--- src/rtl/mpe_seq_pkg.sv ---
// rtl/mpe_seq_pkg.sv - shared FSM state and beat-tag encodings for mpe_seq_ctrl
package mpe_seq_pkg;

  typedef enum logic [1:0] {
    ST_IDLE  = 2'd0,
    ST_ISSUE = 2'd1,
    ST_DRAIN = 2'd2
  } state_t;

  localparam logic [1:0] CTL_FIRST = 2'b01;
  localparam logic [1:0] CTL_MID   = 2'b00;
  localparam logic [1:0] CTL_LAST  = 2'b10;
  localparam logic [1:0] CTL_ONLY  = 2'b11;

  function automatic logic [1:0] beat_tag(input logic is_first, input logic is_last);
    logic [1:0] tag;
    case ({is_last, is_first})
      2'b01:   tag = CTL_FIRST;
      2'b10:   tag = CTL_LAST;
      2'b11:   tag = CTL_ONLY;
      default: tag = CTL_MID;
    endcase
    return tag;
  endfunction

endpackage

--- src/rtl/mpe_seq_wdog.sv ---
// rtl/mpe_seq_wdog.sv - DRAIN watchdog: counts enabled cycles, flags expiry on cycle TIMEOUT-1
module mpe_seq_wdog #(
  parameter int TIMEOUT = 15
) (
  input  logic i_clk,
  input  logic i_rst,
  input  logic i_en,
  output logic o_expired
);

  localparam int CW = $clog2(TIMEOUT + 1);

  logic [CW-1:0] r_cnt;

  always_ff @(posedge i_clk) begin
    if (i_rst || !i_en) begin
      r_cnt <= '0;
    end else if (!o_expired) begin
      r_cnt <= r_cnt + CW'(1);
    end
  end

  assign o_expired = i_en && (r_cnt == CW'(TIMEOUT - 1));

endmodule

--- src/rtl/mpe_seq_ctrl.sv ---
// rtl/mpe_seq_ctrl.sv - per-command matrix_pe sequencer: RAM read issue, beat handshakes, result write-back
// Optional DRAIN watchdog enabled by defining MPE_SEQ_CTRL_TIMEOUT_EN.
module mpe_seq_ctrl
  import mpe_seq_pkg::*;
#(
  parameter int ADDR_W = 4,
  parameter int LEN_W  = 3,
  parameter int RES_AW = 2
`ifdef MPE_SEQ_CTRL_TIMEOUT_EN
  , parameter int TIMEOUT = 15
`endif
) (
  input  logic              i_clk,
  input  logic              i_rst,
  input  logic              i_cmd_valid,
  output logic              o_cmd_ready,
  input  logic [7:0]        i_cmd_uop,
  input  logic [ADDR_W-1:0] i_cmd_base,
  input  logic [LEN_W-1:0]  i_cmd_len,
  output logic              o_ram_rd_en,
  output logic [ADDR_W-1:0] o_ram_rd_addr,
  output logic [7:0]        o_mpe_uop,
  output logic              o_mpe_uop_valid,
  output logic              o_mpe_neuron_valid,
  output logic              o_mpe_weight_valid,
  input  logic              i_mpe_uop_ready,
  input  logic              i_mpe_neuron_ready,
  input  logic              i_mpe_weight_ready,
  output logic [1:0]        o_mpe_ctl,
  input  logic [31:0]       i_mpe_result,
  input  logic              i_mpe_vld_o,
  output logic              o_res_wr_en,
  output logic [RES_AW-1:0] o_res_wr_addr,
  output logic [31:0]       o_res_wr_data,
  output logic              o_busy,
  output logic              o_done,
  output logic              o_err
);

  state_t              r_state;
  logic [7:0]          r_uop;
  logic [ADDR_W-1:0]   r_base;
  logic [LEN_W-1:0]    r_len;
  logic [LEN_W:0]      r_rd_cnt;
  logic [LEN_W-1:0]    r_fire_cnt;
  logic                r_dvld;
  logic                r_wr_en;
  logic [RES_AW-1:0]   r_wr_addr;
  logic [31:0]         r_wr_data;

  logic w_issue;
  logic w_fire;
  logic w_rd_en;
  logic w_last_fire;
  logic w_timeout;

  assign w_issue     = (r_state == ST_ISSUE);
  assign w_fire      = r_dvld && i_mpe_uop_ready && i_mpe_neuron_ready && i_mpe_weight_ready;
  // A new read is only allowed when the held beat is consumed this cycle, so RAM data stays put under stall
  assign w_rd_en     = w_issue && (r_rd_cnt <= {1'b0, r_len}) && (!r_dvld || w_fire);
  assign w_last_fire = w_fire && (r_fire_cnt == r_len);

`ifdef MPE_SEQ_CTRL_TIMEOUT_EN
  logic r_err;

  mpe_seq_wdog #(
    .TIMEOUT (TIMEOUT)
  ) u_wdog (
    .i_clk     (i_clk),
    .i_rst     (i_rst),
    .i_en      (r_state == ST_DRAIN),
    .o_expired (w_timeout)
  );

  always_ff @(posedge i_clk) begin
    if (i_rst) begin
      r_err <= 1'b0;
    end else begin
      r_err <= (r_state == ST_DRAIN) && !i_mpe_vld_o && w_timeout;
    end
  end

  assign o_err = r_err;
`else
  assign w_timeout = 1'b0;
  assign o_err     = 1'b0;
`endif

  always_ff @(posedge i_clk) begin
    if (i_rst) begin
      r_state    <= ST_IDLE;
      r_uop      <= '0;
      r_base     <= '0;
      r_len      <= '0;
      r_rd_cnt   <= '0;
      r_fire_cnt <= '0;
      r_dvld     <= 1'b0;
      r_wr_en    <= 1'b0;
      r_wr_addr  <= '0;
      r_wr_data  <= '0;
    end else begin
      r_wr_en <= 1'b0;
      if (r_wr_en) begin
        r_wr_addr <= r_wr_addr + RES_AW'(1);
      end
      case (r_state)
        ST_IDLE: begin
          if (i_cmd_valid) begin
            r_uop      <= i_cmd_uop;
            r_base     <= i_cmd_base;
            r_len      <= i_cmd_len;
            r_rd_cnt   <= '0;
            r_fire_cnt <= '0;
            r_state    <= ST_ISSUE;
          end
        end
        ST_ISSUE: begin
          if (w_rd_en) begin
            r_rd_cnt <= r_rd_cnt + (LEN_W + 1)'(1);
            r_dvld   <= 1'b1;
          end else if (w_fire) begin
            r_dvld <= 1'b0;
          end
          if (w_fire) begin
            r_fire_cnt <= r_fire_cnt + LEN_W'(1);
          end
          if (w_last_fire) begin
            r_state <= ST_DRAIN;
          end
        end
        ST_DRAIN: begin
          if (i_mpe_vld_o) begin
            r_wr_data <= i_mpe_result;
            r_wr_en   <= 1'b1;
            r_state   <= ST_IDLE;
          end else if (w_timeout) begin
            r_state <= ST_IDLE;
          end
        end
        default: r_state <= ST_IDLE;
      endcase
    end
  end

  assign o_cmd_ready        = (r_state == ST_IDLE);
  assign o_busy             = (r_state != ST_IDLE);
  assign o_ram_rd_en        = w_rd_en;
  assign o_ram_rd_addr      = r_base + ADDR_W'(r_rd_cnt);
  assign o_mpe_uop          = r_uop;
  assign o_mpe_uop_valid    = r_dvld;
  assign o_mpe_neuron_valid = r_dvld;
  assign o_mpe_weight_valid = r_dvld;
  assign o_mpe_ctl          = r_dvld ? beat_tag(r_fire_cnt == '0, r_fire_cnt == r_len) : 2'b00;
  assign o_res_wr_en        = r_wr_en;
  assign o_done             = r_wr_en;
  assign o_res_wr_addr      = r_wr_addr;
  assign o_res_wr_data      = r_wr_data;

endmodule

--- config.mk ---
export PLATFORM = ihp-sg13g2
export DESIGN_NAME = mpe_seq_ctrl
export DESIGN_NICKNAME = d
export VERILOG_FILES = /design/src/rtl/mpe_seq_pkg.sv /design/src/rtl/mpe_seq_wdog.sv /design/src/rtl/mpe_seq_ctrl.sv
export SDC_FILE = /design/constraint.sdc
export NUM_CORES = 1
export LEC_CHECK = 0
export ABC_AREA = 1
export BUFFER_PORTS_ARGS = -buffer_cell sg13g2_buf_4
export CAP_MARGIN = 20
export CORE_UTILIZATION = 53
export CTS_CLUSTER_DIAMETER = 120
export DETAILED_ROUTE_END_ITERATION = 16
export GPL_ROUTABILITY_DRIVEN = 1
export GPL_TIMING_DRIVEN = 0
export PLACE_DENSITY = 0.83
export RECOVER_POWER = 25
export SETUP_SLACK_MARGIN = 0.3
export SLEW_MARGIN = 30
export SYNTH_ARGS = -nofsm -noshare
export SYNTH_HDL_FRONTEND = slang
export SYNTH_SLANG_ARGS = --single-unit
--- constraint.sdc ---
create_clock -name i_clk -period 1.8 [get_ports i_clk]
set_input_delay 0 -clock i_clk [delete_from_list [all_inputs] [get_ports i_clk]]
set_output_delay 0 -clock i_clk [all_outputs]
set_load 0.05 [all_outputs]
==> run_results.csv, run 1 <==
group,metric,value,unit
setup_path,cp_slowest_stage_delay,0.23,ns
clocking,root_buffer,"buf_4",
placed_design,gp_congestion,0.5519,
timing,setup_viol,0,
synth,synth_area_leaders,"dfrbpq_1 57%, a21oi_1 10%, o21ai_1 8.8%",
clocking,ctsHtreeMaxLevel,4,
die,coreArea,9253,sq um
die,dieArea,17790,sq um
setup_path,path_max_fanout,8,
grt,grt_max_degree,17,
finish,drive_above_1_share,20.52,%
placed_design,port_buffers,108,
clocking,clock-sinks,60,
power,power,3.362,mW
worst_hold_path,holdCritPathClass,"input port to register",
finish,synthToLayoutAreaGrowth,61.62,%
synth,synth_seq_area_share,57.30,%
synth,syn_inst,325,
grt,grt_util_all_layers,13.74,%
finish,final_common_cell,"buf_4",
clocking,cts_tree,"done",
synth,yosys.cell_types.count,26,
finish,final_cell_mix,"85 x buf_4, 61 x inv_1, 60 x dfrbpq_1, 60 x tiehi, 58 x a21oi_1",
timing,fin_worst_skew,0.002871,ns
timing,worstMarginPinSlew,0.2506,ns
outcome,violations,"max-fanout violations",
synth,yosysTopAreaCellShare,57.30,%
routing,vias,3397,
synth,syn_area_per_cell,15.78,sq um
power,p_clk_share,32.2,%
routing,drtAntennaViolNets,0,
finish,fin_nets,632,
setup_path,regToRegSetupSlack,0.37,ns
setup_path,worst-path-buf-inv,4,
routing,drt-initial-drc-count,331,
timing,slew_headroom,90.01,%
outcome,status,"finished, violations left",
synth,yosysWarnings,1,
timing,hold_viol,0,
timing,slew_violations,0,
timing,setup_tns,0,ns
synth,synth_area_leader_cell,"dfrbpq_1",
routing,viasPerCell,5.857,
setup_path,setup.worst_path.end_class,"register",
routing,route.metal3.wl,6.136,mm
grt,grt_pass1_vias,3386,
clocking,cts_buffers,17,
timing,fmax,0.7014,GHz
power,power.switching,0.6563,mW
die,pin_count,111,
timing,grt_setup_unrepaired,"no",
run,maxCapViolCount,0,
die,start_util,55.43,%
synth,yosys_register_bits,60,
clocking,clock_path_buffers,2,
setup_path,crit_chain,"nor2_2 > nand2_1 > buf_2 > buf_1 > buf_2 > buf_1 > o21ai_1 > a21oi_1",
power,power_frac_comb,12.3,%
routing,wl_metal2,9.229,mm
setup_path,critPathLaunchType,"register",
placed_design,hpwl,9.491,mm
timing,period_share,79.21,%
setup_path,slowest_stage,"dfrbpq_1",
grt,grt_pass1_wl,26.17,mm
power,ir_drop,3.680,mV
grt,antenna_found_initial,0,
die,fp.dieH,133.4,microns
routing,post_drt_wl_per_cell,29.93,microns
synth,synthesis.area,5129,sq um
timing,period_needed,1.426,ns
power,switching_share,19.52,%
clocking,clk-insertion-delay-late,0.33,ns
power,p_leak,148.5,nW
routing,wl,17.36,mm
die,tapCellCount,0,
finish,final_cells,580,
timing,drv_fanout,1,
setup_path,worst-setup-path-type,"register to register",
timing,worst_slack,0.3742,ns
routing,remaining_drc_errors,0,
setup_path,required,1.98,ns
finish,diodes,0,
clocking,postCtsSetupBuffers,0,
power,intPower,2.706,mW
setup_path,crit_family,"buffers and inverters",
clocking,path_clk_slew,0.03,ns
power,p_per_area,405.6,nW/um^2
placed_design,dp_worst_setup_slack,0.5048,ns
power,p_seq_share,55.5,%
routing,wl_metal4,1.975,mm
placed_design,numPlacedInstances,509,
routing,drtPass1Iterations,5,
die,fp-row-count,25,
setup_path,crit_arrival,1.61,ns
die,die_x,133.4,microns
grt,globalRoute.totalOverflow,0,
==> what timing repair did <==
| item | 4_1_cts | 5_1_grt |
|---|---|---|
| endpoints found under the hold margin | 51 | 0 |
| hold buffers | 50 | 0 |
| setup endpoints to repair | 0 | 12 |
| resized for setup | 0 | 2 |
==> logic make-up (layout without fill, tap and decap cells) <==
logic type	Yosys count	in the layout	share of synthesized area, %
other	2	61	0.2830
xor gates and xnor gates	9	9	2.547
buffers and inverters	82	278	10.40
and+or+nand+nor	62	62	9.905
DFF	60	60	57.30
AOI/OAI and AO/OA	110	110	19.56
==> cells in the mapped netlist (all sizes together) <==
cell,count
nor2,17
o21ai,50
a21o,1
buf,21
tiehi,1
nand2,27
nand2b,2
a22oi,1
inv,61
nor4,1
a21oi,58
xnor2,6
nand4,1
dfrbpq,60
nor2b,5
tielo,1
nor3,5
nand3,4
xor2,3
==> through the flow <==
step	area, sq um	hold slack, ns	utilization (%)
4_1_cts	8479	0.007625	91.63
2_1_floorplan	5558	0.1409	-
6_report	8290	0.03252	89.59
5_1_grt	8290	0.03595	89.59
3_5_place_dp	7249	0.1349	78.33
3_3_place_gp	7125	0.2063	77.00
==> final timing paths <==
check,from,depth (start not counted),to
hold reg to reg,o_res_wr_data[17],2,o_res_wr_data[17]
setup / recovery,r_state[0],8,o_mpe_uop[4]
hold / removal,i_cmd_valid,5,r_rd_cnt[1]
setup reg to reg,r_state[0],8,o_mpe_uop[4]
==> layer usage <==
layer	part of all wire [%]	vias to the layer above	GRT usage [%]
Metal5	0.092	-	0
Metal3	35	259	16.60
Metal2	53	1598	38.59
Metal1	-	1538	-
Metal4	11	2	2.966
==> worst reg2reg max path, stage delays in order (launching register included) <==
cell,delay [ns]
dfrbpq_1,0.23
nor2_2,0.08
nand2_1,0.05
buf_2,0.08
buf_1,0.21
buf_2,0.17
buf_1,0.21
o21ai_1,0.13
a21oi_1,0.12
==> final cells by class <==
| type | count | area, sq um |
|---|---|---|
| Clock buffer | 17 | 391.9 |
| Inverter | 61 | 346.6 |
| Timing Repair Buffer | 175 | 2312 |
| Fill cell | 256 | 963.4 |
| Multi-Input combinational cell | 181 | 1649 |
| Clock inverter | 4 | 21.77 |
| Tie cell | 61 | 442.7 |
| Sequential cell | 60 | 2939 |
| Buffer | 21 | 186.9 |
==> registers in the layout, summed over array words and instances (netlist names) <==
name,count
o_res_wr_data,32
o_res_wr_addr,2
o_mpe_uop,8
r_state,2
o_done,1
r_len,3
r_base,4
r_fire_cnt,3
o_mpe_neuron_valid,1
r_rd_cnt,4
==> power groups by stage <==
stage	logic [mW]	clock network (mW)	registers, mW
finish	0.414	1.08	1.87
global route	0.440	1.14	1.87
CTS	0.391	1.06	1.86
detailed placement	0.320	0	1.88
global placement	0.307	0	1.88
floorplan	0.147	0	1.90
Note: power is estimated with default switching activity, not from simulation.
==> run 2, diff against run 1 <==
--- a/config.mk
+++ b/config.mk
@@ -8,12 +8,12 @@
 export ABC_AREA = 1
 export BUFFER_PORTS_ARGS = -buffer_cell sg13g2_buf_4
 export CAP_MARGIN = 20
-export CORE_UTILIZATION = 53
+export CORE_UTILIZATION = 46
 export CTS_CLUSTER_DIAMETER = 120
 export DETAILED_ROUTE_END_ITERATION = 16
 export GPL_ROUTABILITY_DRIVEN = 1
 export GPL_TIMING_DRIVEN = 0
-export PLACE_DENSITY = 0.83
+export PLACE_DENSITY = 0.76
 export RECOVER_POWER = 25
 export SETUP_SLACK_MARGIN = 0.3
 export SLEW_MARGIN = 30
==> constraint.sdc (replaced) <==
create_clock -name i_clk -period 1.25 [get_ports i_clk]
set_input_delay 0 -clock i_clk [delete_from_list [all_inputs] [get_ports i_clk]]
set_output_delay 0 -clock i_clk [all_outputs]
set_load 0.05 [all_outputs]
==> run 2 against run 1 <==
The run still ends with max-fanout violations unresolved. Final cell count is 8.8% higher. Die area is 11% higher. Global-route usage is 3.6 points lower. Sequential share of layout area is 4.8 points lower. Clock-buffer cell count is 11 higher. Critical path depth is 2 lower. Clock power is 57% higher. Via count is 3.8% higher. Utilization is 0.47 points higher. Largest cell class is now non-clock buffers.
==> run_results.csv, run 2 (synthesis results as in run 1) <==
group,metric,value,unit
power,power_frac_comb,15.1,%
finish,fin_nets,672,
timing,period_share,90.63,%
finish,drive_above_1_share,29.95,%
power,ir_drop,26.48,mV
power,intPower,4.143,mW
finish,largest_reg_flops,32,
setup_path,regToRegSetupSlack,0.13,ns
routing,drt-initial-drc-count,353,
worst_hold_path,min-delay-start,"i_rst",
timing,drv_fanout,1,
setup_path,regToRegStartpoint,"r_state[1]",
routing,drtPass1Iterations,5,
timing,fmax,0.8827,GHz
setup_path,reg2regPathDepth,9,
clocking,ctsHtreeMaxLevel,4,
clocking,clock_path_buffers,2,
grt,grt_max_degree,17,
clocking,clk-insertion-delay-late,0.33,ns
setup_path,timing.rr.end,"o_res_wr_data[10]",
worst_hold_path,hold_depth,3,
placed_design,post_dp_cell_area,7292,sq um
routing,post_drt_wl_per_cell,28.24,microns
timing,setup_viol,0,
clocking,path_clk_slew,0.03,ns
worst_hold_path,holdCritPathClass,"input port to register",
power,power,5.171,mW
grt,grt_pass1_vias,3129,
timing,hold_viol,0,
placed_design,hpwl,9.376,mm
finish,diodes,0,
grt,antenna_found_initial,0,
grt,grt_pass1_wl,21.70,mm
setup_path,required,1.25,ns
timing,period_needed,1.133,ns
power,switching_share,19.89,%
routing,viasPerCell,5.586,
routing,drtAntennaViolNets,0,
clocking,root_buffer,"buf_4",
setup_path,crit_arrival,1.13,ns
power,p_seq_share,52.0,%
timing,worstMarginPinSlew,0.2523,ns
outcome,violations,"max-fanout violations",
clocking,clock-sinks,60,
die,coreArea,10730,sq um
worst_hold_path,min_to,"r_state[0]",
timing,slew_headroom,89.94,%
finish,nFillCells,251,
setup_path,worst-setup-path-type,"register to output pin",
clocking,cts_tree,"done",
routing,wl,17.82,mm
finish,fin_area,9662,sq um
power,p_leak,195.7,nW
clocking,cts_buffers,17,
placed_design,gp_congestion,0.5484,
placed_design,port_buffers,108,
setup_path,path_max_fanout,2,
run,maxCapViolCount,0,
finish,final_cell_mix,"74 x buf_1, 74 x buf_4, 60 x tiehi, 58 x inv_1",
routing,remaining_drc_errors,0,
die,start_util,47.81,%
die,dieArea,19770,sq um
die,tapCellCount,0,
grt,grt_util_all_layers,10.10,%
finish,synthToLayoutAreaGrowth,88.36,%
power,p_per_area,535.2,nW/um^2
grt,globalRoute.totalOverflow,0,
setup_path,critPathLaunchType,"register",
routing,vias,3525,
outcome,status,"finished, violations left",
die,pin_count,111,
power,power.switching,1.028,mW
timing,fin_worst_skew,0.008830,ns
setup_path,setup.worst_path.end_class,"output pin",
timing,grt_setup_unrepaired,"yes",
power,p_clk_share,32.9,%
timing,slew_violations,0,
die,fp-row-count,27,
die,fp.dieH,140.6,microns
die,die_x,140.6,microns
-- run 2: changes by cell type in the layout (fill, tap and decap cells not counted), moves of 11 or more --
cell	change
buf_8	+27
dfrbpq_2	+11
buf_1	+19
a21oi_2	+11
a21oi_1	-11
buf_16	+13
dfrbpq_1	-11
buf_4	-11
-- run 2: layout make-up --
| type | instances | area [sq um] | area share, % |
|---|---|---|---|
| Timing Repair Buffer | 215 | 3259 | 33.73 |
| Clock inverter | 4 | 21.77 | 0.2254 |
| Inverter | 61 | 352.0 | 3.643 |
| Sequential cell | 60 | 2959 | 30.63 |
| Multi-Input combinational cell | 181 | 1764 | 18.25 |
| Tie cell | 61 | 442.7 | 4.582 |
| Buffer | 21 | 391.9 | 4.056 |
| Clock buffer | 28 | 471.7 | 4.883 |
-- run 2: worst max path at each step --
stage,from,to,slack [ns]
after global placement,r_state[1],r_rd_cnt[3],0.26
final,r_rd_cnt[1],o_ram_rd_addr[2],0.12
after detailed placement,r_state[1],o_res_wr_data[7],-0.01
after floorplan,r_state[1],o_mpe_uop[0],0.30
after global routing,r_rd_cnt[1],o_ram_rd_addr[2],0.03
after CTS,r_rd_cnt[1],o_ram_rd_addr[3],0.15
-- run 2: repair_timing --
item                       4_1_cts  5_1_grt
gates resized for setup         66       65
hold endpoints to repair        49        0
hold buffers                    50        0
setup buffers                   24       16
pin swaps                       18       30
setup endpoints to repair       61       61
-- run 2: power groups by stage --
| stage | clock network, mW | registers, mW | logic (mW) |
|---|---|---|---|
| global placement | 0 | 2.71 | 0.453 |
| floorplan | 0 | 2.74 | 0.219 |
| global route | 1.82 | 2.69 | 0.820 |
| CTS | 1.68 | 2.68 | 0.641 |
| detailed placement | 0 | 2.71 | 0.469 |
| finish | 1.70 | 2.69 | 0.780 |
-- run 2: per-stage QoR --
step | hold WS, ns | setup WS, ns | util (%) | setup TNS (ns) | instances
finish | 0.04252 | 0.1171 | 90.06 | 0 | 631
global route | 0.03436 | 0.03444 | 90.06 | 0 | 631
CTS | 0.003375 | 0.1491 | 85.95 | 0 | 615
detailed placement | 0.1402 | -0.01203 | 67.97 | -0.04415 | 509
global placement | 0.2079 | 0.2605 | 66.82 | 0 | 492
floorplan | 0.1409 | 0.3000 | - | 0 | 384
-- run 2: critical path: stages, from the launching register on --
cell and delay (ns):
dfrbpq_2 0.19, xnor2_1 0.11, nor2_2 0.05, a21oi_2 0.08, buf_2 0.10, xnor2_1 0.13, buf_8 0.13
-- run 2: layer usage --
layer / vias to the layer above / GRT usage (%) / wire length, microns
Metal1: 1629 / - / -
Metal2: 1680 / 28.17 / 10080
Metal3: 209 / 13.74 / 6422
Metal4: 7 / 0.3303 / 1282
Metal5: - / 0 / 35
==> run 3, diff against run 2 <==
--- a/config.mk
+++ b/config.mk
@@ -8,6 +8,7 @@
 export ABC_AREA = 1
 export BUFFER_PORTS_ARGS = -buffer_cell sg13g2_buf_4
 export CAP_MARGIN = 20
+export CORE_MARGIN = 35
 export CORE_UTILIZATION = 46
 export CTS_CLUSTER_DIAMETER = 120
 export DETAILED_ROUTE_END_ITERATION = 16
==> run 3 against run 2 <==
The flow still finishes with violations (max-fanout violations). Power shrank 1.1%. Global-route usage fell by 3.1 points. Maximum frequency grew 0.45%. Clock-buffer cell count unchanged. Highest routed layer is now Metal4.
==> run_results.csv, run 3 (synthesis results as in run 1) <==
group,metric,value,unit
setup_path,worst-setup-path-type,"register to output pin",
setup_path,cp_slowest_stage_delay,0.20,ns
power,p_per_area,545.9,nW/um^2
setup_path,required,1.25,ns
timing,hold_viol,0,
finish,multi_input_area,1738,sq um
clocking,cts_tree,"done",
run,maxCapViolCount,0,
die,coreArea,10730,sq um
finish,fin_area,9368,sq um
power,p_leak,198.0,nW
outcome,violations,"max-fanout violations",
clocking,clk-insertion-delay-late,0.33,ns
finish,seq_area,2957,sq um
grt,grt_util_all_layers,6.974,%
routing,viasPerCell,5.474,
setup_path,path_max_fanout,3,
routing,wl,18.83,mm
timing,slew_violations,0,
routing,drt-initial-drc-count,242,
clocking,root_buffer,"buf_4",
timing,period_share,90.22,%
die,tapCellCount,0,
die,dieArea,30830,sq um
outcome,status,"finished, violations left",
clocking,ctsHtreeMaxLevel,4,
routing,vias,3443,
finish,drive_above_1_share,26.87,%
setup_path,crit_path_end,"o_ram_rd_addr[3]",
die,pin_count,111,
setup_path,regToRegStartpoint,"r_rd_cnt[1]",
placed_design,post_dp_cell_area,7292,sq um
timing,grt_setup_unrepaired,"yes",
timing,fmax,0.8867,GHz
die,fp.dieH,175.6,microns
worst_hold_path,holdCritPathClass,"input port to register",
timing,slew_headroom,89.26,%
timing,worstMarginPinSlew,0.2693,ns
setup_path,crit_arrival,1.13,ns
clocking,cts_buffers,17,
grt,globalRoute.totalOverflow,0,
clocking,clock_path_buffers,2,
setup_path,slowest_stage,"dfrbpq_2",
die,start_util,47.81,%
routing,drtAntennaViolNets,0,
routing,post_drt_wl_per_cell,29.94,microns
grt,grt_max_degree,17,
finish,final_cell_mix,"82 x buf_1, 77 x buf_4, 60 x inv_1, 60 x tiehi, 52 x dlygate4sd3_1",
placed_design,port_buffers,108,
finish,largest_reg_flops,32,
placed_design,hpwl,11.19,mm
setup_path,reg2regPathDepth,9,
finish,nFillCells,302,
timing,fin_worst_skew,0.006693,ns
power,ir_drop,5.688,mV
placed_design,gp_congestion,0.5511,
finish,diodes,0,
setup_path,timing.rr.end,"r_rd_cnt[1]",
finish,final_util,87.32,%
setup_path,crit_family,"XOR/XNOR gates",
setup_path,critPathLaunchType,"register",
clocking,path_clk_slew,0.03,ns
setup_path,regToRegSetupSlack,0.13,ns
finish,final_common_cell,"buf_1",
finish,fin_nets,670,
finish,synthToLayoutAreaGrowth,82.63,%
setup_path,crit_path_start,"r_rd_cnt[1]",
timing,period_needed,1.128,ns
timing,drv_fanout,1,
setup_path,setup.worst_path.end_class,"output pin",
grt,antenna_found_initial,0,
die,fp-row-count,27,
setup_path,crit_chain,"xnor2_1 > nor2_2 > a21oi_2 > a21oi_2 > xnor2_1 > buf_8",
setup_path,worst-path-buf-inv,1,
die,die_x,175.6,microns
grt,grt_pass1_vias,3194,
routing,drtPass1Iterations,4,
clocking,clock-sinks,60,
setup_path,crit_cells,6,
routing,remaining_drc_errors,0,
grt,grt_pass1_wl,23.62,mm
timing,setup_viol,0,
==> run 3: worst min-delay path by stage <==
stage	from	to	slack [ns]	depth (start not counted)
floorplan	i_cmd_uop[2]	o_mpe_uop[2]	0.14	2
global placement	i_cmd_uop[0]	o_mpe_uop[0]	0.21	3
detailed placement	i_rst	o_res_wr_addr[0]	0.14	2
CTS	i_rst	o_done	0.007	3
global route	i_rst	r_state[1]	0.03	3
finish	i_rst	r_state[1]	0.05	3
==> run 3: power by group <==
group	switching (mW)	total (mW)	internal, mW
registers	0.0275	2.69	2.66
logic	0.354	0.719	0.365
clock network	0.635	1.71	1.07
total	1.02	5.11	4.10
==> run 3: worst reg2reg max path: stages (launching register included) <==
cell      delay, ns
dfrbpq_2       0.20
buf_2          0.10
nor2_1         0.05
nor2_1         0.07
nand2_1        0.08
nand3_1        0.09
buf_2          0.11
buf_1          0.10
nand3_1        0.10
a21oi_1        0.10
==> run 3: final cells by class <==
type	instances	share of cell area, %
multi-input cells	181	18.56
repair buffers	213	32.31
clock buffers	28	5.036
inverters	61	3.719
clock inverters	4	0.2324
plain buffers	21	3.854
tie cells	61	4.726
flip-flops and latches	60	31.57
==> run 3: metrics by stage <==
stage | std cells | setup TNS (ns) | setup slack [ns] | power, mW | hold slack (ns)
finish | 629 | 0 | 0.1223 | 5.114 | 0.05183
detailed placement | 509 | -0.02795 | -0.01681 | 3.185 | 0.1392
CTS | 611 | 0 | 0.1517 | 4.989 | 0.007208
global route | 629 | 0 | 0.03806 | 5.247 | 0.02999
global placement | 492 | 0 | 0.2484 | 3.167 | 0.2078
floorplan | 384 | 0 | 0.3000 | 2.962 | 0.1409
==> run 3: metal layers <==
metal	vias to the layer above	wire [microns]	global-route usage (%)
Metal1	1618	-	-
Metal3	160	7527	10.61
Metal4	0	1094	0.02831
Metal5	-	0	0
Metal2	1665	10210	18.04
==> run 3: what timing repair did <==
action / CTS / global route
hold buffers: 52 / 0
pin swaps: 11 / 16
gates resized for setup: 53 / 39
setup buffers: 18 / 18
setup endpoints to repair: 61 / 52
endpoints found under the hold margin: 50 / 0
